[src/rtl/mdu_iter_if.sv]
`default_nettype none
// ============================================================================
//  Module      : mdu_iter_if
//  Description : Request/result bundle of the iterative multiply/divide unit.
//                The pipeline side (master) issues ops and flushes. The unit
//                side (slave) returns busy/done and the HI/LO registers.
//  Revision    : 1.0 - initial release
// ============================================================================
interface mdu_iter_if #(
    parameter int WIDTH = 32
);
    logic             start;
    logic [2:0]       op;
    logic [WIDTH-1:0] a;
    logic [WIDTH-1:0] b;
    logic             abort;
    logic             busy;
    logic             done;
    logic             div_by_zero;
    logic [WIDTH-1:0] hi;
    logic [WIDTH-1:0] lo;

    modport master (
        output start, op, a, b, abort,
        input  busy, done, div_by_zero, hi, lo
    );

    modport slave (
        input  start, op, a, b, abort,
        output busy, done, div_by_zero, hi, lo
    );
endinterface
`default_nettype wire

[src/rtl/mdu_iter.sv]
`default_nettype none
// ============================================================================
//  Module      : mdu_iter
//  Description : Iterative MULT/MULTU/DIV/DIVU unit with HI/LO registers.
//                Radix-2 shift-add multiply and restoring divide run on
//                unsigned magnitudes for WIDTH cycles. A one-cycle FIX state
//                then applies the sign correction and writes HI/LO.
//                MTHI/MTLO write HI/LO directly in a single cycle.
//  Revision    : 1.0 - initial release
// ============================================================================
module mdu_iter #(
    parameter int WIDTH = 32
) (
    input  wire          clk,
    input  wire          rst,      // asynchronous, active-low
    mdu_iter_if.slave    bus
);

    localparam int                 c_CNT_W    = (WIDTH > 1) ? $clog2(WIDTH) : 1;
    localparam logic [c_CNT_W-1:0] c_CNT_LAST = c_CNT_W'(WIDTH - 1);
    localparam logic [c_CNT_W-1:0] c_CNT_ONE  = c_CNT_W'(1);

    localparam logic [2:0] c_OP_MULT  = 3'b000;
    localparam logic [2:0] c_OP_MULTU = 3'b001;
    localparam logic [2:0] c_OP_DIV   = 3'b010;
    localparam logic [2:0] c_OP_DIVU  = 3'b011;
    localparam logic [2:0] c_OP_MTHI  = 3'b100;
    localparam logic [2:0] c_OP_MTLO  = 3'b101;

    typedef enum logic [1:0] {
        S_IDLE = 2'd0,
        S_CALC = 2'd1,
        S_FIX  = 2'd2
    } state_t;

    // ------------------------------------------------------------------
    // State and registers
    // ------------------------------------------------------------------
    state_t             r_state;
    logic [c_CNT_W-1:0] r_cnt;
    logic               r_busy;
    logic               r_done;
    logic               r_div_by_zero;
    logic [WIDTH-1:0]   r_hi;
    logic [WIDTH-1:0]   r_lo;

    // Working set. For multiply, r_work_hi is the partial-product upper half
    // and r_work_lo holds the multiplier as it shifts out. For divide,
    // r_work_hi is the partial remainder and r_work_lo shifts the dividend out
    // while the quotient bits shift in.
    logic [WIDTH-1:0]   r_work_hi;
    logic [WIDTH-1:0]   r_work_lo;
    logic [WIDTH-1:0]   r_opnd;      // multiplicand or divisor magnitude
    logic [WIDTH-1:0]   r_a_raw;     // original dividend, returned on divide by zero
    logic               r_is_div;
    logic               r_neg_res;   // operand signs differ: negate product/quotient
    logic               r_neg_rem;   // dividend negative: negate remainder
    logic               r_dbz;       // current op is a divide with b == 0

    // ------------------------------------------------------------------
    // Combinational signals
    // ------------------------------------------------------------------
    logic               w_is_md;
    logic               w_is_div;
    logic               w_signed;
    logic               w_neg_a;
    logic               w_neg_b;
    logic [WIDTH-1:0]   w_mag_a;
    logic [WIDTH-1:0]   w_mag_b;

    logic [WIDTH:0]     w_sum;
    logic [WIDTH:0]     w_shift;
    logic               w_ge;
    logic [WIDTH-1:0]   w_diff;
    logic [WIDTH-1:0]   w_next_hi;
    logic [WIDTH-1:0]   w_next_lo;

    logic [2*WIDTH-1:0] w_prod;
    logic [2*WIDTH-1:0] w_prod_fix;
    logic [WIDTH-1:0]   w_fix_hi;
    logic [WIDTH-1:0]   w_fix_lo;

    // Decode the request and form the unsigned operand magnitudes. The
    // magnitude of the most-negative value is 2^(WIDTH-1), which still fits
    // as an unsigned WIDTH-bit number, so the overflow case needs no special
    // handling.
    always_comb begin
        w_is_md  = (bus.op == c_OP_MULT) || (bus.op == c_OP_MULTU) ||
                   (bus.op == c_OP_DIV)  || (bus.op == c_OP_DIVU);
        w_is_div = (bus.op == c_OP_DIV)  || (bus.op == c_OP_DIVU);
        w_signed = (bus.op == c_OP_MULT) || (bus.op == c_OP_DIV);
        w_neg_a  = w_signed && bus.a[WIDTH-1];
        w_neg_b  = w_signed && bus.b[WIDTH-1];
        w_mag_a  = w_neg_a ? (~bus.a + 1'b1) : bus.a;
        w_mag_b  = w_neg_b ? (~bus.b + 1'b1) : bus.b;
    end

    // One iteration step: add-then-shift for multiply, trial-subtract for divide.
    always_comb begin
        w_sum   = {1'b0, r_work_hi} + {1'b0, r_opnd};
        w_shift = {r_work_hi, r_work_lo[WIDTH-1]};
        w_ge    = (w_shift >= {1'b0, r_opnd});
        // The partial remainder stays below the divisor, so the difference
        // always fits in WIDTH bits when w_ge is set.
        w_diff  = w_shift[WIDTH-1:0] - r_opnd;
        if (r_is_div) begin
            w_next_hi = w_ge ? w_diff : w_shift[WIDTH-1:0];
            w_next_lo = {r_work_lo[WIDTH-2:0], w_ge};
        end else if (r_work_lo[0]) begin
            {w_next_hi, w_next_lo} = {w_sum, r_work_lo[WIDTH-1:1]};
        end else begin
            {w_next_hi, w_next_lo} = {1'b0, r_work_hi, r_work_lo[WIDTH-1:1]};
        end
    end

    // Sign correction applied in FIX. A divide by zero bypasses the
    // correction and returns all ones in LO and the raw dividend in HI.
    always_comb begin
        w_prod     = {r_work_hi, r_work_lo};
        w_prod_fix = r_neg_res ? (~w_prod + 1'b1) : w_prod;
        if (r_is_div) begin
            if (r_dbz) begin
                w_fix_hi = r_a_raw;
                w_fix_lo = '1;
            end else begin
                w_fix_hi = r_neg_rem ? (~r_work_hi + 1'b1) : r_work_hi;
                w_fix_lo = r_neg_res ? (~r_work_lo + 1'b1) : r_work_lo;
            end
        end else begin
            w_fix_hi = w_prod_fix[2*WIDTH-1:WIDTH];
            w_fix_lo = w_prod_fix[WIDTH-1:0];
        end
    end

    // Control FSM, iteration datapath and HI/LO result registers.
    always_ff @(posedge clk or negedge rst) begin
        if (!rst) begin
            r_state       <= S_IDLE;
            r_cnt         <= '0;
            r_busy        <= 1'b0;
            r_done        <= 1'b0;
            r_div_by_zero <= 1'b0;
            r_hi          <= '0;
            r_lo          <= '0;
            r_work_hi     <= '0;
            r_work_lo     <= '0;
            r_opnd        <= '0;
            r_a_raw       <= '0;
            r_is_div      <= 1'b0;
            r_neg_res     <= 1'b0;
            r_neg_rem     <= 1'b0;
            r_dbz         <= 1'b0;
        end else begin
            r_done <= 1'b0;
            case (r_state)
                S_IDLE: begin
                    // abort outranks start, and unknown op codes fall through
                    if (bus.start && !bus.abort) begin
                        if (w_is_md) begin
                            r_state   <= S_CALC;
                            r_busy    <= 1'b1;
                            r_cnt     <= '0;
                            r_is_div  <= w_is_div;
                            r_work_hi <= '0;
                            r_work_lo <= w_is_div ? w_mag_a : w_mag_b;
                            r_opnd    <= w_is_div ? w_mag_b : w_mag_a;
                            r_a_raw   <= bus.a;
                            r_neg_res <= w_neg_a ^ w_neg_b;
                            r_neg_rem <= w_neg_a;
                            r_dbz     <= w_is_div && (bus.b == '0);
                        end else if (bus.op == c_OP_MTHI) begin
                            r_hi <= bus.a;
                        end else if (bus.op == c_OP_MTLO) begin
                            r_lo <= bus.a;
                        end
                    end
                end
                S_CALC: begin
                    if (bus.abort) begin
                        r_state <= S_IDLE;
                        r_busy  <= 1'b0;
                    end else begin
                        r_work_hi <= w_next_hi;
                        r_work_lo <= w_next_lo;
                        r_cnt     <= r_cnt + c_CNT_ONE;
                        if (r_cnt == c_CNT_LAST) begin
                            r_state <= S_FIX;
                        end
                    end
                end
                S_FIX: begin
                    r_state <= S_IDLE;
                    r_busy  <= 1'b0;
                    if (!bus.abort) begin
                        r_hi          <= w_fix_hi;
                        r_lo          <= w_fix_lo;
                        r_done        <= 1'b1;
                        r_div_by_zero <= r_is_div && r_dbz;
                    end
                end
                default: begin
                    r_state <= S_IDLE;
                    r_busy  <= 1'b0;
                end
            endcase
        end
    end

    assign bus.busy        = r_busy;
    assign bus.done        = r_done;
    assign bus.div_by_zero = r_div_by_zero;
    assign bus.hi          = r_hi;
    assign bus.lo          = r_lo;

endmodule
`default_nettype wire

[src/flat_wrapper.sv]
// flat-port wrapper written by rule: the top's interface ports become plain ports
module mdu_iter_flat 
#(
    parameter int WIDTH = 32
)
  (clk, rst, bus_start, bus_op, bus_a, bus_b, bus_abort, bus_busy, bus_done, bus_div_by_zero, bus_hi, bus_lo);
  mdu_iter_if #(.WIDTH(WIDTH)) bus_i ();
  input  wire clk;
  input  wire rst;
  input wire logic [$bits(bus_i.start)-1:0] bus_start;
  input wire logic [$bits(bus_i.op)-1:0] bus_op;
  input wire logic [$bits(bus_i.a)-1:0] bus_a;
  input wire logic [$bits(bus_i.b)-1:0] bus_b;
  input wire logic [$bits(bus_i.abort)-1:0] bus_abort;
  output wire logic [$bits(bus_i.busy)-1:0] bus_busy;
  output wire logic [$bits(bus_i.done)-1:0] bus_done;
  output wire logic [$bits(bus_i.div_by_zero)-1:0] bus_div_by_zero;
  output wire logic [$bits(bus_i.hi)-1:0] bus_hi;
  output wire logic [$bits(bus_i.lo)-1:0] bus_lo;
  assign bus_i.start = bus_start;
  assign bus_i.op = bus_op;
  assign bus_i.a = bus_a;
  assign bus_i.b = bus_b;
  assign bus_i.abort = bus_abort;
  assign bus_busy = bus_i.busy;
  assign bus_done = bus_i.done;
  assign bus_div_by_zero = bus_i.div_by_zero;
  assign bus_hi = bus_i.hi;
  assign bus_lo = bus_i.lo;
  mdu_iter #(.WIDTH(WIDTH)) u_core (.clk(clk), .rst(rst), .bus(bus_i));
endmodule
[config.mk]
export PLATFORM = asap7
export DESIGN_NAME = mdu_iter_flat
export DESIGN_NICKNAME = d
export VERILOG_FILES = /design/src/rtl/mdu_iter_if.sv /design/src/rtl/mdu_iter.sv /design/src/flat_wrapper.sv
export SDC_FILE = /design/constraint.sdc
export NUM_CORES = 1
export LEC_CHECK = 0
export ABC_AREA = 0
export BUFFER_PORTS_ARGS = -buffer_cell BUFx3_ASAP7_75t_R
export CELL_PAD_IN_SITES_DETAIL_PLACEMENT = 1
export CELL_PAD_IN_SITES_GLOBAL_PLACEMENT = 1
export CORE_ASPECT_RATIO = 1.4
export CORE_UTILIZATION = 46
export CORNER = TC
export CTS_BUF_LIST = BUFx4_ASAP7_75t_R
export DETAILED_ROUTE_END_ITERATION = 8
export GPL_TIMING_DRIVEN = 0
export PLACE_DENSITY_LB_ADDON = 0.1
export RECOVER_POWER = 50
export SYNTH_ARGS = -nofsm -noshare
export SYNTH_HDL_FRONTEND = slang
export SYNTH_SLANG_ARGS = --single-unit
[constraint.sdc]
# times in ps, capacitances in fF
create_clock -name clk -period 480 [get_ports clk]
set_input_delay 48 -clock clk [delete_from_list [all_inputs] [get_ports clk]]
set_output_delay 48 -clock clk [all_outputs]
set_load 1 [all_outputs]
[asap7_excerpts/config.mk]
# Some lines of asap7/config.mk
# The design's config.mk overrides what is set with ?=.
export DONT_USE_CELLS          = *x1p*_ASAP7* *xp*_ASAP7*
export DONT_USE_CELLS          += SDF* ICG*
export IO_PLACER_H             ?= M4
export IO_PLACER_V             ?= M5
export MIN_ROUTING_LAYER       ?= M2
export MIN_CLK_ROUTING_LAYER   ?= M4
export MAX_ROUTING_LAYER       ?= M7
[asap7_excerpts/tech.lef]
# Some lines of asap7/lef/asap7_tech_1x_201209.lef
LAYER M1
  TYPE ROUTING ;
  DIRECTION VERTICAL ;
  PITCH 0.036 ;
  WIDTH 0.018 ;
END M1
LAYER M2
  TYPE ROUTING ;
  DIRECTION HORIZONTAL ;
  WIDTH 0.018 ;
  PITCH 0.045 0.036 ;
END M2
LAYER M3
  TYPE ROUTING ;
  DIRECTION VERTICAL ;
  PITCH 0.036 ;
  WIDTH 0.018 ;
END M3
LAYER M4
  TYPE ROUTING ;
  DIRECTION HORIZONTAL ;
  PITCH 0.048 ;
  WIDTH 0.024 ;
END M4
LAYER M5
  TYPE ROUTING ;
  DIRECTION VERTICAL ;
  PITCH 0.048 ;
  WIDTH 0.024 ;
END M5
LAYER M6
  TYPE ROUTING ;
  DIRECTION HORIZONTAL ;
  PITCH 0.064 ;
  WIDTH 0.032 ;
END M6
LAYER M7
  TYPE ROUTING ;
  DIRECTION VERTICAL ;
  PITCH 0.064 ;
  WIDTH 0.032 ;
  TYPE ROUTING ;
  DIRECTION VERTICAL ;
END M7
# Some lines of asap7/lef/asap7sc7p5t_28_R_1x_220121a.lef
SITE asap7sc7p5t
  CLASS CORE ;
  SIZE 0.054 BY 0.270 ;
END asap7sc7p5t
[asap7_excerpts/setRC.tcl]
# Some lines of asap7/setRC.tcl
# kohm/um and fF/um, for estimates until the routed wires are extracted.
set_layer_rc -layer M2 -resistance 4.62311E-02 -capacitance 1.84542E-01
set_layer_rc -layer M3 -resistance 3.63251E-02 -capacitance 1.53955E-01
set_layer_rc -layer M4 -resistance 2.03083E-02 -capacitance 1.89434E-01
set_layer_rc -layer M5 -resistance 1.93005E-02 -capacitance 1.71593E-01
set_layer_rc -layer M6 -resistance 1.18619E-02 -capacitance 1.76146E-01
set_layer_rc -layer M7 -resistance 1.25311E-02 -capacitance 1.47030E-01
set_wire_rc -signal -resistance 3.23151E-02 -capacitance 1.73323E-01
set_wire_rc -clock -resistance 5.13971E-02 -capacitance 1.44549E-01
[asap7_excerpts/cells.lib]
/* Excerpt of the cell library that the flow read, with its values unchanged. It holds, for a
   selection of cell families, the type with the most instances after synthesis of run 1. Some cells
   of the worst setup path after synthesis of run 1 are included. Delay tables are given for some
   arcs of that path. Of an arc's conditions, only those that set its delay on the path are kept.
   The other tables are samples, cut to their first index points. Units and nominal conditions, the
   same in each file, are given once. Other cells, attributes and tables are omitted. */
/* asap7/lib/NLDM/asap7sc7p5t_AO_RVT_TT_nldm_211120.lib.gz */
library (asap7sc7p5t_AO_RVT_TT_nldm_211120) {
  delay_model : table_lookup;
  capacitive_load_unit (1,ff);
  leakage_power_unit : "1pW";
  time_unit : "1ps";
  voltage_unit : "1V";
  input_threshold_pct_fall : 50;
  input_threshold_pct_rise : 50;
  nom_temperature : 25;
  nom_voltage : 0.7;
  output_threshold_pct_fall : 50;
  output_threshold_pct_rise : 50;
  slew_lower_threshold_pct_fall : 10;
  slew_lower_threshold_pct_rise : 10;
  slew_upper_threshold_pct_fall : 90;
  slew_upper_threshold_pct_rise : 90;
  operating_conditions (PVT_0P7V_25C) {
    process : 1;
    temperature : 25;
    voltage : 0.7;
  }
  cell (AO21x1_ASAP7_75t_R) {
    area : 0.08748;
    leakage_power () {
      value : 121.333;
    }
    pin (Y) {
      direction : output;
      function : "(A1 * A2) + (B)";
    }
    pin (A1) {
      direction : input;
      capacitance : 0.556025;
      rise_capacitance : 0.556025;
      fall_capacitance : 0.547479;
    }
    pin (A2) {
      direction : input;
      capacitance : 0.57002;
      rise_capacitance : 0.57002;
      fall_capacitance : 0.56961;
    }
    pin (B) {
      direction : input;
      capacitance : 0.570737;
      rise_capacitance : 0.56451;
      fall_capacitance : 0.570737;
    }
  }
}
/* asap7/lib/NLDM/asap7sc7p5t_INVBUF_RVT_TT_nldm_220122.lib.gz */
library (asap7sc7p5t_INVBUF_RVT_TT_nldm_211120) {
  cell (INVx1_ASAP7_75t_R) {
    area : 0.04374;
    leakage_power () {
      value : 51.1588;
    }
    pin (Y) {
      direction : output;
      function : "!A";
    }
    pin (A) {
      direction : input;
      capacitance : 0.619928;
      rise_capacitance : 0.619928;
      fall_capacitance : 0.619647;
    }
  }
}
/* asap7/lib/NLDM/asap7sc7p5t_OA_RVT_TT_nldm_211120.lib.gz */
library (asap7sc7p5t_OA_RVT_TT_nldm_211120) {
  lu_table_template (delay_template_7x7_x1) {
    variable_1 : input_net_transition;
    variable_2 : total_output_net_capacitance;
  }
  cell (OA211x2_ASAP7_75t_R) {
    area : 0.11664;
    pin (Y) {
      direction : output;
      function : "(A1 * B * C) + (A2 * B * C)";
      timing () {
        related_pin : "B";
        timing_sense : positive_unate;
        timing_type : combinational;
        when : "(A1 * A2 * C)";
        cell_fall (delay_template_7x7_x1) {
          index_1 ("5, 10, 20, 40, 80, 160, 320");
          index_2 ("1.44, 2.88, 5.76, 11.52, 23.04, 46.08, 92.16");
          values ( \
            "35.09, 39.0991, 45.5272, 56.2338, 75.6081, 113.393, 188.486", \
            "36.8354, 40.8781, 47.2683, 57.9714, 77.4708, 115.231, 190.341", \
            "40.1358, 44.159, 50.5925, 61.3056, 80.8182, 118.601, 193.693", \
            "47.7278, 51.6978, 58.1822, 68.9126, 88.4301, 126.244, 201.343", \
            "61.6576, 65.7377, 72.195, 82.9658, 102.491, 140.269, 215.308", \
            "82.877, 87.5061, 94.5731, 105.796, 125.486, 163.275, 238.28", \
            "113.474, 118.779, 126.622, 138.773, 158.961, 196.839, 271.905" \
          );
        }
      }
    }
    pin (A1) {
      direction : input;
      capacitance : 0.488092;
      rise_capacitance : 0.483123;
      fall_capacitance : 0.488092;
    }
    pin (A2) {
      direction : input;
      capacitance : 0.516908;
      rise_capacitance : 0.516651;
      fall_capacitance : 0.516908;
    }
    pin (B) {
      direction : input;
      capacitance : 0.393812;
      rise_capacitance : 0.393812;
      fall_capacitance : 0.387549;
    }
    pin (C) {
      direction : input;
      capacitance : 0.404454;
      rise_capacitance : 0.404454;
      fall_capacitance : 0.395856;
    }
  }
}
/* asap7/lib/NLDM/asap7sc7p5t_SEQ_RVT_TT_nldm_220123.lib */
library (asap7sc7p5t_SEQ_RVT_TT_nldm_220123) {
  power_lut_template (passive_power_template_7x1) {
    variable_1 : input_transition_time;
  }
  cell (DFFASRHQNx1_ASAP7_75t_R) {
    area : 0.37908;
    leakage_power () {
      value : 288.555;
    }
    pin (QN) {
      direction : output;
      function : "IQN";
    }
    pin (CLK) {
      direction : input;
      capacitance : 0.462899;
      rise_capacitance : 0.462899;
      fall_capacitance : 0.461096;
      internal_power () {
        when : "(!D * !RESETN * !SETN * !QN)";
        rise_power (passive_power_template_7x1) {
          index_1 ("5, 10");
          values ( \
            "0.267014, 0.264108" \
          );
        }
      }
    }
    pin (D) {
      direction : input;
      capacitance : 0.561679;
      rise_capacitance : 0.561679;
      fall_capacitance : 0.558755;
    }
    pin (RESETN) {
      direction : input;
      capacitance : 0.73979;
      rise_capacitance : 0.73979;
      fall_capacitance : 0.737324;
    }
    pin (SETN) {
      direction : input;
      capacitance : 1.07945;
      rise_capacitance : 1.07724;
      fall_capacitance : 1.07945;
    }
    ff (IQN,IQNN) {
      clear : "!SETN";
      clocked_on : "CLK";
      next_state : "!D";
      preset : "!RESETN";
    }
  }
}
/* asap7/lib/NLDM/asap7sc7p5t_SIMPLE_RVT_TT_nldm_211120.lib.gz */
library (asap7sc7p5t_SIMPLE_RVT_TT_nldm_211120) {
  lu_table_template (delay_template_7x7_x1) {
    variable_1 : input_net_transition;
    variable_2 : total_output_net_capacitance;
  }
  cell (AND2x2_ASAP7_75t_R) {
    area : 0.08748;
    pin (Y) {
      direction : output;
      function : "(A * B)";
      timing () {
        related_pin : "B";
        timing_sense : positive_unate;
        timing_type : combinational;
        cell_fall (delay_template_7x7_x1) {
          index_1 ("5, 10, 20, 40, 80, 160, 320");
          index_2 ("1.44, 2.88, 5.76, 11.52, 23.04, 46.08, 92.16");
          values ( \
            "19.0076, 22.1021, 27.4, 37.0981, 55.9564, 93.4625, 168.359", \
            "20.6979, 23.8095, 29.1045, 38.8141, 57.6798, 95.1968, 170.106", \
            "24.3725, 27.4639, 32.7735, 42.4365, 61.305, 98.8263, 173.737", \
            "30.8326, 34.0313, 39.3245, 49.0644, 67.8802, 105.382, 180.273", \
            "39.9316, 43.3393, 48.9381, 58.8166, 77.7734, 115.191, 190.062", \
            "52.7046, 56.5145, 62.5248, 72.6568, 91.5942, 129.17, 203.843", \
            "70.514, 74.9035, 81.5415, 92.181, 111.274, 148.692, 223.792" \
          );
        }
      }
    }
    pin (A) {
      direction : input;
      capacitance : 0.483326;
      rise_capacitance : 0.483326;
      fall_capacitance : 0.470103;
    }
    pin (B) {
      direction : input;
      capacitance : 0.526322;
      rise_capacitance : 0.526025;
      fall_capacitance : 0.526322;
    }
  }
  cell (XNOR2x2_ASAP7_75t_R) {
    area : 0.16038;
    leakage_power () {
      value : 236.537;
    }
    pin (Y) {
      direction : output;
      function : "(A * B) + (!A * !B)";
    }
    pin (A) {
      direction : input;
      capacitance : 0.972655;
      rise_capacitance : 0.968393;
      fall_capacitance : 0.972655;
    }
    pin (B) {
      direction : input;
      capacitance : 0.940348;
      rise_capacitance : 0.940348;
      fall_capacitance : 0.83577;
    }
  }
}
Cells and area after synthesis of run 1, for the excerpt's cell types.
Instances and area: AO21x1 (count 276, area 24.144 um^2); XNOR2x2 (count 229, area 36.727 um^2); DFFASRHQNx1 (count 206, area 78.090 um^2); INVx1 (count 191, area 8.354 um^2); AND2x2 (count 154, area 13.472 um^2); OA211x2 (count 126, area 14.697 um^2); other types (35) (count 1281, area 132.007 um^2); total (count 2463, area 307.492 um^2).

Cell delays on the worst setup path before layout of run 1. No wires, ideal clock.

Path type: reg-to-reg. Launch clock arrival: 0.0 ps.

Arcs: DFFASRHQNx1 (timing arc CLK->QN, edge in and out rise->rise, input transition 0.0 ps, fanout 7, load 4.72 fF, cell delay 72.3 ps); XNOR2x2 (timing arc A->Y, edge in and out rise->fall, input transition 54.6 ps, fanout 4, load 1.99 fF, cell delay 47.0 ps); AND2x2 (timing arc B->Y, edge in and out fall->fall, input transition 14.5 ps, fanout 2, load 1.04 fF, cell delay 21.5 ps); AO32x1 (timing arc A1->Y, edge in and out fall->fall, input transition 8.8 ps, fanout 4, load 2.61 fF, cell delay 35.6 ps); OA211x2 (timing arc A2->Y, edge in and out fall->fall, input transition 24.0 ps, fanout 3, load 1.60 fF, cell delay 37.6 ps); OA211x2 (timing arc A1->Y, edge in and out fall->fall, input transition 16.1 ps, fanout 4, load 2.68 fF, cell delay 37.7 ps); OA21x2 (timing arc A2->Y, edge in and out fall->fall, input transition 19.8 ps, fanout 1, load 0.53 fF, cell delay 26.0 ps); BUFx2 (timing arc A->Y, edge in and out fall->fall, input transition 8.5 ps, fanout 8, load 5.31 fF, cell delay 27.2 ps); OR2x2 (timing arc B->Y, edge in and out fall->fall, input transition 22.2 ps, fanout 2, load 1.07 fF, cell delay 27.1 ps); BUFx2 (timing arc A->Y, edge in and out fall->fall, input transition 10.1 ps, fanout 10, load 5.19 fF, cell delay 27.5 ps); BUFx3 (timing arc A->Y, edge in and out fall->fall, input transition 21.8 ps, fanout 10, load 6.31 fF, cell delay 29.2 ps); OA22x2 (timing arc B2->Y, edge in and out fall->fall, input transition 18.8 ps, fanout 1, load 0.39 fF, cell delay 27.6 ps); OA211x2 (timing arc B->Y, edge in and out fall->fall, input transition 8.5 ps, fanout 1, load 1.25 fF, cell delay 35.8 ps); OAI21x1 (timing arc B->Y, edge in and out fall->rise, input transition 14.9 ps, fanout 1, load 0.56 fF, cell delay 8.4 ps).

Arrival: 460.4 ps. Data required time: 451.9 ps. Slack: -8.5 ps.

==> results_dict.tcl, run 1 <==
set metrics [dict create \
    synth_xor_area_frac 0.152 \
    synthToLayoutAreaGrowth_pct 15.6 \
    r2r_start "u_core.r_work_hi[3]" \
    violations "max-slew violations, negative setup slack" \
    grt_max_degree 78 \
    synth_simple_gate_area_frac 0.222 \
    setup_slack_ps -1.74 \
    slew_violations 177 \
    clock_path_buffers 3 \
    setup_viol 3 \
    min_from "bus_b[22]" \
    via_per_inst 8.78 \
    grt_usage 0.188 \
    vias 28600 \
    critPathSlowestCell "DFFASRHQNx1" \
    hpwl_um 9890 \
    first_global_vias 25500 \
    m3WireLength_um 6550 \
    post-route-drc-count 0 \
    maxCapViolCount 0 \
    synth_flop_cell "DFFASRHQNx1" \
    hold_slack_ps 6.68 \
    synth_comb_area_leader "compound AO/OA/AOI/OAI gates" \
    status "finished with violations" \
    cts_tree "done" \
    antenna_cells 0 \
    io_buffers 135 \
    most-common-layout-cells "BUFx2, AO21x1, XNOR2x2" \
    initial_core_util 0.462 \
    timing.final.hold_violations 0 \
    netlist_instances 2463 \
    cpPeakStageDelay_ps 69 \
    worstSetupEndpointType "register" \
    postRouteAntennaNets 0 \
    path_class "register to register" \
    synth_area_per_cell_um2 0.125 \
    clkSinkCount 206 \
    layout-drive-gt1-share 0.475 \
    h-tree-depth 2 \
    cts-root-buf "BUFx4" \
    dieArea_um2 777 \
    gp_congestion 0.666 \
    die_x_um 23.9 \
    reg2reg_slack_ps -2 \
    grt-ovfl-total 0 \
    timing.fmax_mhz 2080 \
    synth-compound-area-share 0.280 \
    syn-cell-area_um2 307 \
    cts.clk_slew.worst_paths_ps 19 \
    cp_max_fo 10 \
    row_count 113 \
    yosysSeqAreaShare 0.254 \
    min_to "u_core.r_opnd[22]" \
    final.setup_skew_ps 10.4 \
    rsz0062_at_grt "true" \
    ys.warnings.count 1 \
    drtPass1Iterations 5 \
    layout_commonest_cell "BUFx2" \
    ir_drop_uv 6950 \
    crit_arrival_ps 566 \
    drt_iter0_drc 654 \
    wl_m4_um 1290 \
    r2r-end "u_core.bus.hi[30]" \
    io_pins 138 \
    final.setup.tns_ps -3.76 \
    hold_depth 4 \
    synthAdderAreaFrac 0.0197 \
    hp-class "primary input to register" \
    p_total_mw 5.79 \
    cts_made_buffers 38 \
    critPathRequiredTime_ps 564 \
    period_share 1.00 \
    wl_m2_um 3730 \
    synthArstFlopShare 1.00 \
    coreArea_um2 666 \
    crit_chain "BUFx5 -> AND5x2 -> AND4x2 -> AND2x2 -> AND4x1 -> AND3x2 -> AND3x1 -> NOR2x1 -> XNOR2x2 -> AO221x1 -> AOI22x1" \
    wl_per_cell_um 3.87 \
    final_nets 3084 \
    wl_um 12600 \
    grt_pass1_wl_um 17200 \
    powerDensity_nw_per_um2 16300 \
    die_height_um 32.6 \
    clk_latency_ps 108 \
    tightest_slew_ps 379 \
    ys_ff_latch 206 \
    total_leakage_power_nw 282 \
    cp-start-kind "register" \
    synth.distinct_cells 41 \
    slew_headroom -0.183 \
    final.min_clock_period_ps 482 \
    cp-startpoint "u_core.r_work_hi[3]" \
    reg2regPathDepth 11 \
]
how the worst max path moves through the flow:
stage / end / slack [ps] / cells past startpoint
after floorplan: u_core.r_work_hi[27] / 4 / 13
after global placement: u_core.bus.hi[30] / -74 / 11
after detailed placement: u_core.bus.hi[30] / -75 / 11
after CTS: u_core.r_work_hi[27] / -2 / 13
after global routing: u_core.r_work_hi[26] / -5 / 13
final: u_core.bus.hi[30] / -2 / 11
worst max-delay path, delay by kind of cell, from the launching register on:
kind	cells	cell delay, ps
simple gates	7	260
flops	1	69
compound gates	2	55
xor+xnor	1	30
buf+inv	1	41
sequential cells by signal, indices dropped and copies added, names as in the netlist:
signal,count
u_core.bus.done,1
u_core.r_state,2
u_core.r_work_hi,32
u_core.bus.div_by_zero,1
u_core.bus.busy,1
u_core.r_opnd,32
u_core.r_is_div,1
u_core.r_dbz,1
u_core.r_cnt,5
u_core.r_neg_res,1
u_core.r_work_lo,32
u_core.bus.lo,32
u_core.r_a_raw,32
u_core.bus.hi,32
u_core.r_neg_rem,1
cell usage after synthesis, drive strengths merged (7+ instances only):
| cell type | instances | area, um2 |
|---|---|---|
| NAND2 | 131 | 11.5 |
| OA22 | 13 | 1.90 |
| OA21 | 154 | 15.7 |
| AO22 | 17 | 2.23 |
| DFFASRHQN | 206 | 78.1 |
| XNOR2 | 230 | 36.9 |
| INV | 191 | 8.35 |
| OR3 | 124 | 10.8 |
| OAI21 | 47 | 5.48 |
| OAI22 | 17 | 2.48 |
| MAJ | 43 | 5.64 |
| AO21 | 276 | 24.1 |
| BUF | 189 | 13.8 |
| OR4 | 26 | 2.65 |
| AND5 | 10 | 1.17 |
| OA211 | 126 | 14.7 |
| AND3 | 88 | 7.70 |
| NOR2 | 95 | 8.31 |
| AND4 | 48 | 4.90 |
| AOI211 | 7 | 1.22 |
| AND2 | 154 | 13.5 |
| XOR2 | 61 | 9.78 |
| AO32 | 27 | 3.15 |
| OR2 | 66 | 5.77 |
| AOI21 | 25 | 2.92 |
| AO221 | 48 | 7.00 |
| AO222 | 9 | 1.57 |
power by group:
| part | leakage [nW] | switching, mW | internal (mW) |
|---|---|---|---|
| registers | 35.0 | 0.190 | 0.793 |
| clock network | 6.51 | 0.211 | 0.190 |
| logic | 240 | 2.17 | 2.23 |
layout make-up:
class	instances	area [um2]
fillers	4920	310
multi-input cells	1876	208
flip-flops and latches	206	78.1
repair buffers	306	25.0
plain buffers	186	14.9
tie cells	206	9.01
inverters	191	8.51
well taps	226	6.59
clock buffers	50	5.10
clock inverters	6	0.481
metrics by stage:
stage | util | area (um2) | instances | setup WS, ps
6_report | 0.534 | 356 | 3253 | -1.74
5_1_grt | 0.534 | 356 | 3253 | -4.58
4_1_cts | 0.530 | 352 | 3209 | -1.67
3_3_place_gp | 0.503 | 335 | 3029 | -74.4
3_5_place_dp | 0.505 | 336 | 3031 | -75.0
2_1_floorplan | - | 317 | 2668 | 4.25
cell families after synthesis:
logic type	Yosys count
AOI/OAI and AO/OA	784
xor gates and xnor gates	291
buffers and inverters	380
other	1
DFF	206
adders and majority gates	45
and+or+nand+nor	756
routing by layer:
metal  up-vias  global-route usage  part of all wire
M7           -             0.00312            0.0018
M6           6            0.000568           0.00024
M5           6              0.0916             0.080
M4         454              0.0414              0.10
M3        2373               0.418              0.52
M2       16200               0.360              0.30
M1        9533                   -                 -
repair_timing:
item                                    in CTS  in global routing
pin swaps                                   14                 18
hold buffers                                90                 18
setup buffers                               32                 29
endpoints found under the setup margin      60                 29
cloned                                       1                  0
hold endpoints to repair                   130                 19
(Power assumes the default switching activity.)
==> run 2: changes to the inputs <==
--- a/config.mk
+++ b/config.mk
@@ -10,10 +10,10 @@
 export CELL_PAD_IN_SITES_DETAIL_PLACEMENT = 1
 export CELL_PAD_IN_SITES_GLOBAL_PLACEMENT = 1
 export CORE_ASPECT_RATIO = 1.4
-export CORE_UTILIZATION = 46
+export CORE_UTILIZATION = 45
 export CORNER = TC
-export CTS_BUF_LIST = BUFx4_ASAP7_75t_R
 export DETAILED_ROUTE_END_ITERATION = 8
+export GPL_ROUTABILITY_DRIVEN = 0
 export GPL_TIMING_DRIVEN = 0
 export PLACE_DENSITY_LB_ADDON = 0.1
 export RECOVER_POWER = 50
==> run 2 against run 1 <==
The flow finishes with violations (max-slew violations). Core utilization decreased by 1.7 points. Hold slack got worse by 1.6 ps. Sequential power about the same. Clock power increased by 7.2%. Total power increased by 1.2%. Non-clock buffer count decreased by 75. Sequential share of layout area increased by 0.29 points. Global-route usage decreased by 0.78 points. Wire length decreased by 1.5%. Combinational power increased by 0.9%. Clock skew decreased by 0.70 ps. Maximum frequency increased by 0.37%. Critical path type unchanged. Critical endpoint is now u_core.r_work_hi[27]. Highest routed layer unchanged.
==> results_dict.tcl, run 2 (same netlist as run 1, synthesis figures left out) <==
set metrics [dict create \
    initial_core_util 0.453 \
    period_share 1.00 \
    cts_made_buffers 14 \
    postLayoutCellArea_um2 351 \
    layout_commonest_cell "AO21x1" \
    layout-drive-gt1-share 0.457 \
    coreArea_um2 678 \
    drtPass1Iterations 5 \
    die_height_um 32.9 \
    clkSinkCount 206 \
    slew_violations 84 \
    seq_area_um2 78.1 \
    via_per_inst 8.85 \
    cpPeakStageDelay_ps 60 \
    m3_usage 0.413 \
    die_x_um 24.1 \
    final_util 0.517 \
    setup_viol 0 \
    crit_chain "BUFx6f -> XNOR2x2 -> AND2x4 -> AO32x1 -> OA211x2 -> OA211x2 -> OA21x2 -> OR2x6 -> BUFx6f -> BUFx6f -> OA22x2 -> OA211x2 -> OAI21x1" \
    cts-root-buf "BUFx8" \
    synthToLayoutAreaGrowth_pct 14.1 \
    dpl-instance-area_um2 336 \
    antenna_cells 0 \
    final_nets 2985 \
    vias 27800 \
    m2_usage 0.347 \
    postRouteAntennaNets 0 \
    p_total_mw 5.85 \
    fillers 4885 \
    timing.fmax_mhz 2080 \
    maxCapViolCount 0 \
    grt_pass1_wl_um 16900 \
    place_inst 3034 \
    h-tree-depth 1 \
    clk_latency_ps 88 \
    post-route-drc-count 0 \
    grt_usage 0.181 \
    drt_iter0_drc 705 \
    ir_drop_uv 7820 \
    top_usage_layer "M3" \
    crit_arrival_ps 544 \
    hpwl_um 9970 \
    grt-ovfl-total 0 \
    hp-class "primary input to register" \
    status "finished with violations" \
    multi_input_area_um2 209 \
    row_count 114 \
    use_m4 0.0327 \
    clock_path_buffers 3 \
    violations "max-slew violations" \
    grt_max_degree 76 \
    wl_per_cell_um 3.94 \
    first_global_vias 24600 \
    path_class "register to register" \
    final.setup_skew_ps 9.73 \
    layout.cells.non_filler 3147 \
    critPathSlowestCell "DFFASRHQNx1" \
    slew_headroom -0.195 \
    wl_um 12400 \
    io_buffers 135 \
    most-common-layout-cells "AO21x1, XNOR2x2, BUFx2" \
    dieArea_um2 793 \
    final.min_clock_period_ps 480 \
    cts.clk_slew.worst_paths_ps 18 \
    rsz0062_at_grt "true" \
    critPathRequiredTime_ps 544 \
    io_pins 138 \
    hold_slack_ps 5.07 \
    cp_max_fo 5 \
    tightest_slew_ps 382 \
    timing.final.hold_violations 0 \
    worstSetupEndpointType "register" \
    cp-start-kind "register" \
    powerDensity_nw_per_um2 16700 \
    cts_tree "done" \
    total_leakage_power_nw 279 \
]
-- run 2: cell count changes in the layout (fill, tap and decap cells not counted), sizes merged --
| cell | previous run | this run |
|---|---|---|
| BUF | 542 | 435 |
| INV | 197 | 196 |
-- run 2: path summary, 6_finish.rpt --
check / startpoint / endpoint / slack (ps) / cells past startpoint
max: u_core.r_work_hi[4] / u_core.r_work_hi[27] / 0.04 / 13
min: bus_start / u_core.r_state[0] / 5 / 4
max reg2reg: u_core.r_work_hi[4] / u_core.r_work_hi[27] / 0.04 / 13
min reg2reg: u_core.bus.hi[8] / u_core.bus.hi[8] / 59 / 1
max in group asynchronous: rst / u_core.bus.hi[19] / 24 / 6
min in group asynchronous: rst / u_core.r_work_hi[4] / 32 / 4
-- run 2: cell type report --
| cell class | count | area share |
|---|---|---|
| tap | 228 | 0.0189 |
| multi-input combinational | 1876 | 0.594 |
| clock buffer | 18 | 0.0142 |
| timing repair buffer | 230 | 0.0561 |
| inverter | 191 | 0.0242 |
| tie | 206 | 0.0257 |
| clock inverter | 5 | 0.00133 |
| buffer | 187 | 0.0425 |
| sequential | 206 | 0.223 |
-- run 2: where the power goes --
part | total [mW] | switching, mW | internal [mW] | leakage (nW)
sequential | 0.986 | 0.192 | 0.793 | 35.0
combinational | 4.44 | 2.19 | 2.25 | 235
clock | 0.430 | 0.205 | 0.225 | 8.34
total | 5.85 | 2.59 | 3.27 | 279
-- run 2: worst max-delay path, delay by kind of cell (launching register included) --
| family | cells | cell delay (ps) |
|---|---|---|
| flops | 1 | 60 |
| compound gates | 7 | 225 |
| buf+inv | 3 | 68 |
| xor+xnor | 1 | 42 |
| simple gates | 2 | 55 |
-- run 2: layer usage --
metal / up-vias / share of wire / routed length, um
M2: 16000 / 0.30 / 3760
M6: 4 / 0.00032 / 4
M1: 9326 / - / -
M7: - / 0.00097 / 12
M4: 341 / 0.096 / 1200
M5: 6 / 0.071 / 887
M3: 2164 / 0.53 / 6550
-- run 2: stage by stage --
stage               setup WS, ps  setup TNS (ps)
floorplan                   4.25               0
global placement           -78.5           -3023
detailed placement         -77.8           -3132
CTS                        -10.3           -28.2
global route               -6.63           -28.8
finish                    0.0436               0
-- run 2: timing repair --
item / CTS / global route
setup buffers: 30 / 22
hold buffers: 37 / 1
gates cloned: 1 / 1
pin swaps: 9 / 23
gates resized for setup: 44 / 38
endpoints found under the hold margin: 65 / 1
endpoints found under the setup margin: 62 / 28
==> run 3: changes to the inputs <==
--- a/config.mk
+++ b/config.mk
@@ -17,6 +17,7 @@
 export GPL_TIMING_DRIVEN = 0
 export PLACE_DENSITY_LB_ADDON = 0.1
 export RECOVER_POWER = 50
+export SETUP_SLACK_MARGIN = 20.0
 export SYNTH_ARGS = -nofsm -noshare
 export SYNTH_HDL_FRONTEND = slang
 export SYNTH_SLANG_ARGS = --single-unit
==> run 3 against run 2 <==
The flow finishes with violations (max-slew violations, negative setup slack). Critical path depth rose by 1. Register-to-register slack got worse by 9 ps. Worst setup slack got worse by 9.1 ps. Global-route usage rose by 0.14 points. Cell count rose by 0.83%. Clock power fell by 2%. Wire length rose by 0.50%. Hold slack got worse by 2.9 ps. Critical path type unchanged. Largest cell class unchanged. Highest routed layer unchanged.
==> results_dict.tcl, run 3 (same netlist as run 1, synthesis figures left out) <==
set metrics [dict create \
    io_buffers 135 \
    synthToLayoutAreaGrowth_pct 15.2 \
    cts_made_buffers 14 \
    die_x_um 24.1 \
    violations "max-slew violations, negative setup slack" \
    cp-start-kind "register" \
    grt-ovfl-total 0 \
    total_leakage_power_nw 284 \
    status "finished with violations" \
    grt_pass1_wl_um 17000 \
    grt_max_degree 70 \
    io_pins 138 \
    rsz0062_at_grt "true" \
    powerDensity_nw_per_um2 16800 \
    final.setup_skew_ps 9.77 \
    post-route-drc-count 0 \
    internal_power_mw 3.33 \
    cts-root-buf "BUFx8" \
    period_share 1.02 \
    timing.final.hold_violations 0 \
    grt_usage 0.182 \
    wl_per_cell_um 3.93 \
    clk_latency_ps 88 \
    drt_iter0_drc 789 \
    row_count 114 \
    critPathRequiredTime_ps 542 \
    cts.clk_slew.worst_paths_ps 17 \
    vias 27900 \
    ir_drop_uv 7140 \
    clkSinkCount 206 \
    hpwl_um 10000 \
    p_seq_frac 0.165 \
    slew_violations 71 \
    coreArea_um2 678 \
    final_nets 3011 \
    clockPowerShare 0.071 \
    pwr-share-comb 0.764 \
    worstSetupEndpointType "register" \
    final.setup.tns_ps -41.5 \
    most-common-layout-cells "AO21x1, XNOR2x2, BUFx3" \
    maxCapViolCount 0 \
    p_total_mw 5.96 \
    path_class "register to register" \
    hp-class "primary input to register" \
    timing.fmax_mhz 2040 \
    crit_arrival_ps 551 \
    drtPass1Iterations 4 \
    layout_commonest_cell "AO21x1" \
    cts_tree "done" \
    clock_path_buffers 3 \
    h-tree-depth 1 \
    postRouteAntennaNets 0 \
    p_sw_frac 0.440 \
    final.min_clock_period_ps 489 \
    dieArea_um2 793 \
    wl_um 12500 \
    first_global_vias 24900 \
    die_height_um 32.9 \
    antenna_cells 0 \
    power_switching_mw 2.62 \
    via_per_inst 8.80 \
    slew_headroom -0.0361 \
    cp_max_fo 5 \
    layout-drive-gt1-share 0.464 \
    setup_slack_ps -9.10 \
    initial_core_util 0.453 \
    setup_viol 11 \
    tightest_slew_ps 332 \
]
-- run 3: cell count changes in the layout (fill, tap and decap cells not counted), sizes merged --
cell	delta
BUF	+25
CKINVDC	+1
INV	-1
NOR2	+1
-- run 3: repair_timing --
| item | in CTS | in global routing |
|---|---|---|
| pin swaps | 39 | 16 |
| setup buffers | 57 | 21 |
| setup endpoints to repair | 72 | 51 |
| resized for setup | 75 | 29 |
| hold buffers | 35 | 0 |
| gates cloned | 3 | 0 |
| endpoints found under the hold margin | 71 | 0 |
-- run 3: critical path, cell delays in order, from the launching register on --
cell,delay [ps]
DFFASRHQNx1,59
BUFx6f,24
XNOR2x2,42
AND2x4,22
AO32x1,38
OA211x2,42
OA211x2,39
OA21x2,27
BUFx6f,20
OR2x6,29
BUFx12f,20
BUFx12f,19
OA22x2,26
OA211x2,37
OAI21x1,11
-- run 3: power groups by stage --
stage | sequential [mW] | combinational [mW] | clock, mW
floorplan | 0.963 | 3.40 | 0
finish | 0.982 | 4.55 | 0.423
global placement | 1.01 | 4.11 | 0
CTS | 0.981 | 4.43 | 0.422
global route | 0.991 | 4.65 | 0.435
detailed placement | 1.01 | 4.14 | 0
-- run 3: layer usage --
metal / routed length, um / share of wire / vias up / GRT usage
M1: - / - / 9381 / -
M2: 3720 / 0.30 / 16000 / 0.348
M3: 6550 / 0.52 / 2183 / 0.412
M4: 1200 / 0.096 / 382 / 0.0300
M5: 1000 / 0.080 / 2 / 0.0919
M6: 0 / 0 / 2 / 0
M7: 4 / 0.00032 / - / 0
-- run 3: path summary, 6_finish.rpt --
check                               startpoint              endpoint  slack (ps)  depth (start not counted)
max                        u_core.r_work_hi[4]  u_core.r_work_hi[27]          -9                         14
min                                   bus_a[7]     u_core.r_a_raw[7]           2                          2
max reg2reg                u_core.r_work_hi[4]  u_core.r_work_hi[27]          -9                         14
min reg2reg                  u_core.bus.hi[24]     u_core.bus.hi[24]          57                          1
max in group asynchronous                  rst     u_core.bus.hi[30]         135                          5
min in group asynchronous                  rst       u_core.r_cnt[4]          33                          4
-- run 3: layout make-up --
type / count / area (um2)
multi-input cells: 1877 / 209
plain buffers: 189 / 15.7
flip-flops and latches: 206 / 78.1
clock inverters: 5 / 0.729
fillers: 4896 / 324
repair buffers: 253 / 21.7
tie cells: 206 / 9.01
well taps: 228 / 6.65
clock buffers: 18 / 4.83
inverters: 191 / 8.53
-- run 3: metrics by stage --
stage | instance area, um2 | hold slack [ps] | utilization | worst slack (ps) | cells
2_1_floorplan | 317 | 26.8 | - | 15.5 | 2668
3_3_place_gp | 336 | 57.8 | 0.495 | -50.3 | 3031
3_5_place_dp | 337 | 49.9 | 0.497 | -53.3 | 3034
4_1_cts | 353 | 0.124 | 0.521 | -6.64 | 3152
5_1_grt | 354 | 0.0409 | 0.523 | -11.7 | 3173
6_report | 354 | 2.22 | 0.523 | -9.10 | 3173
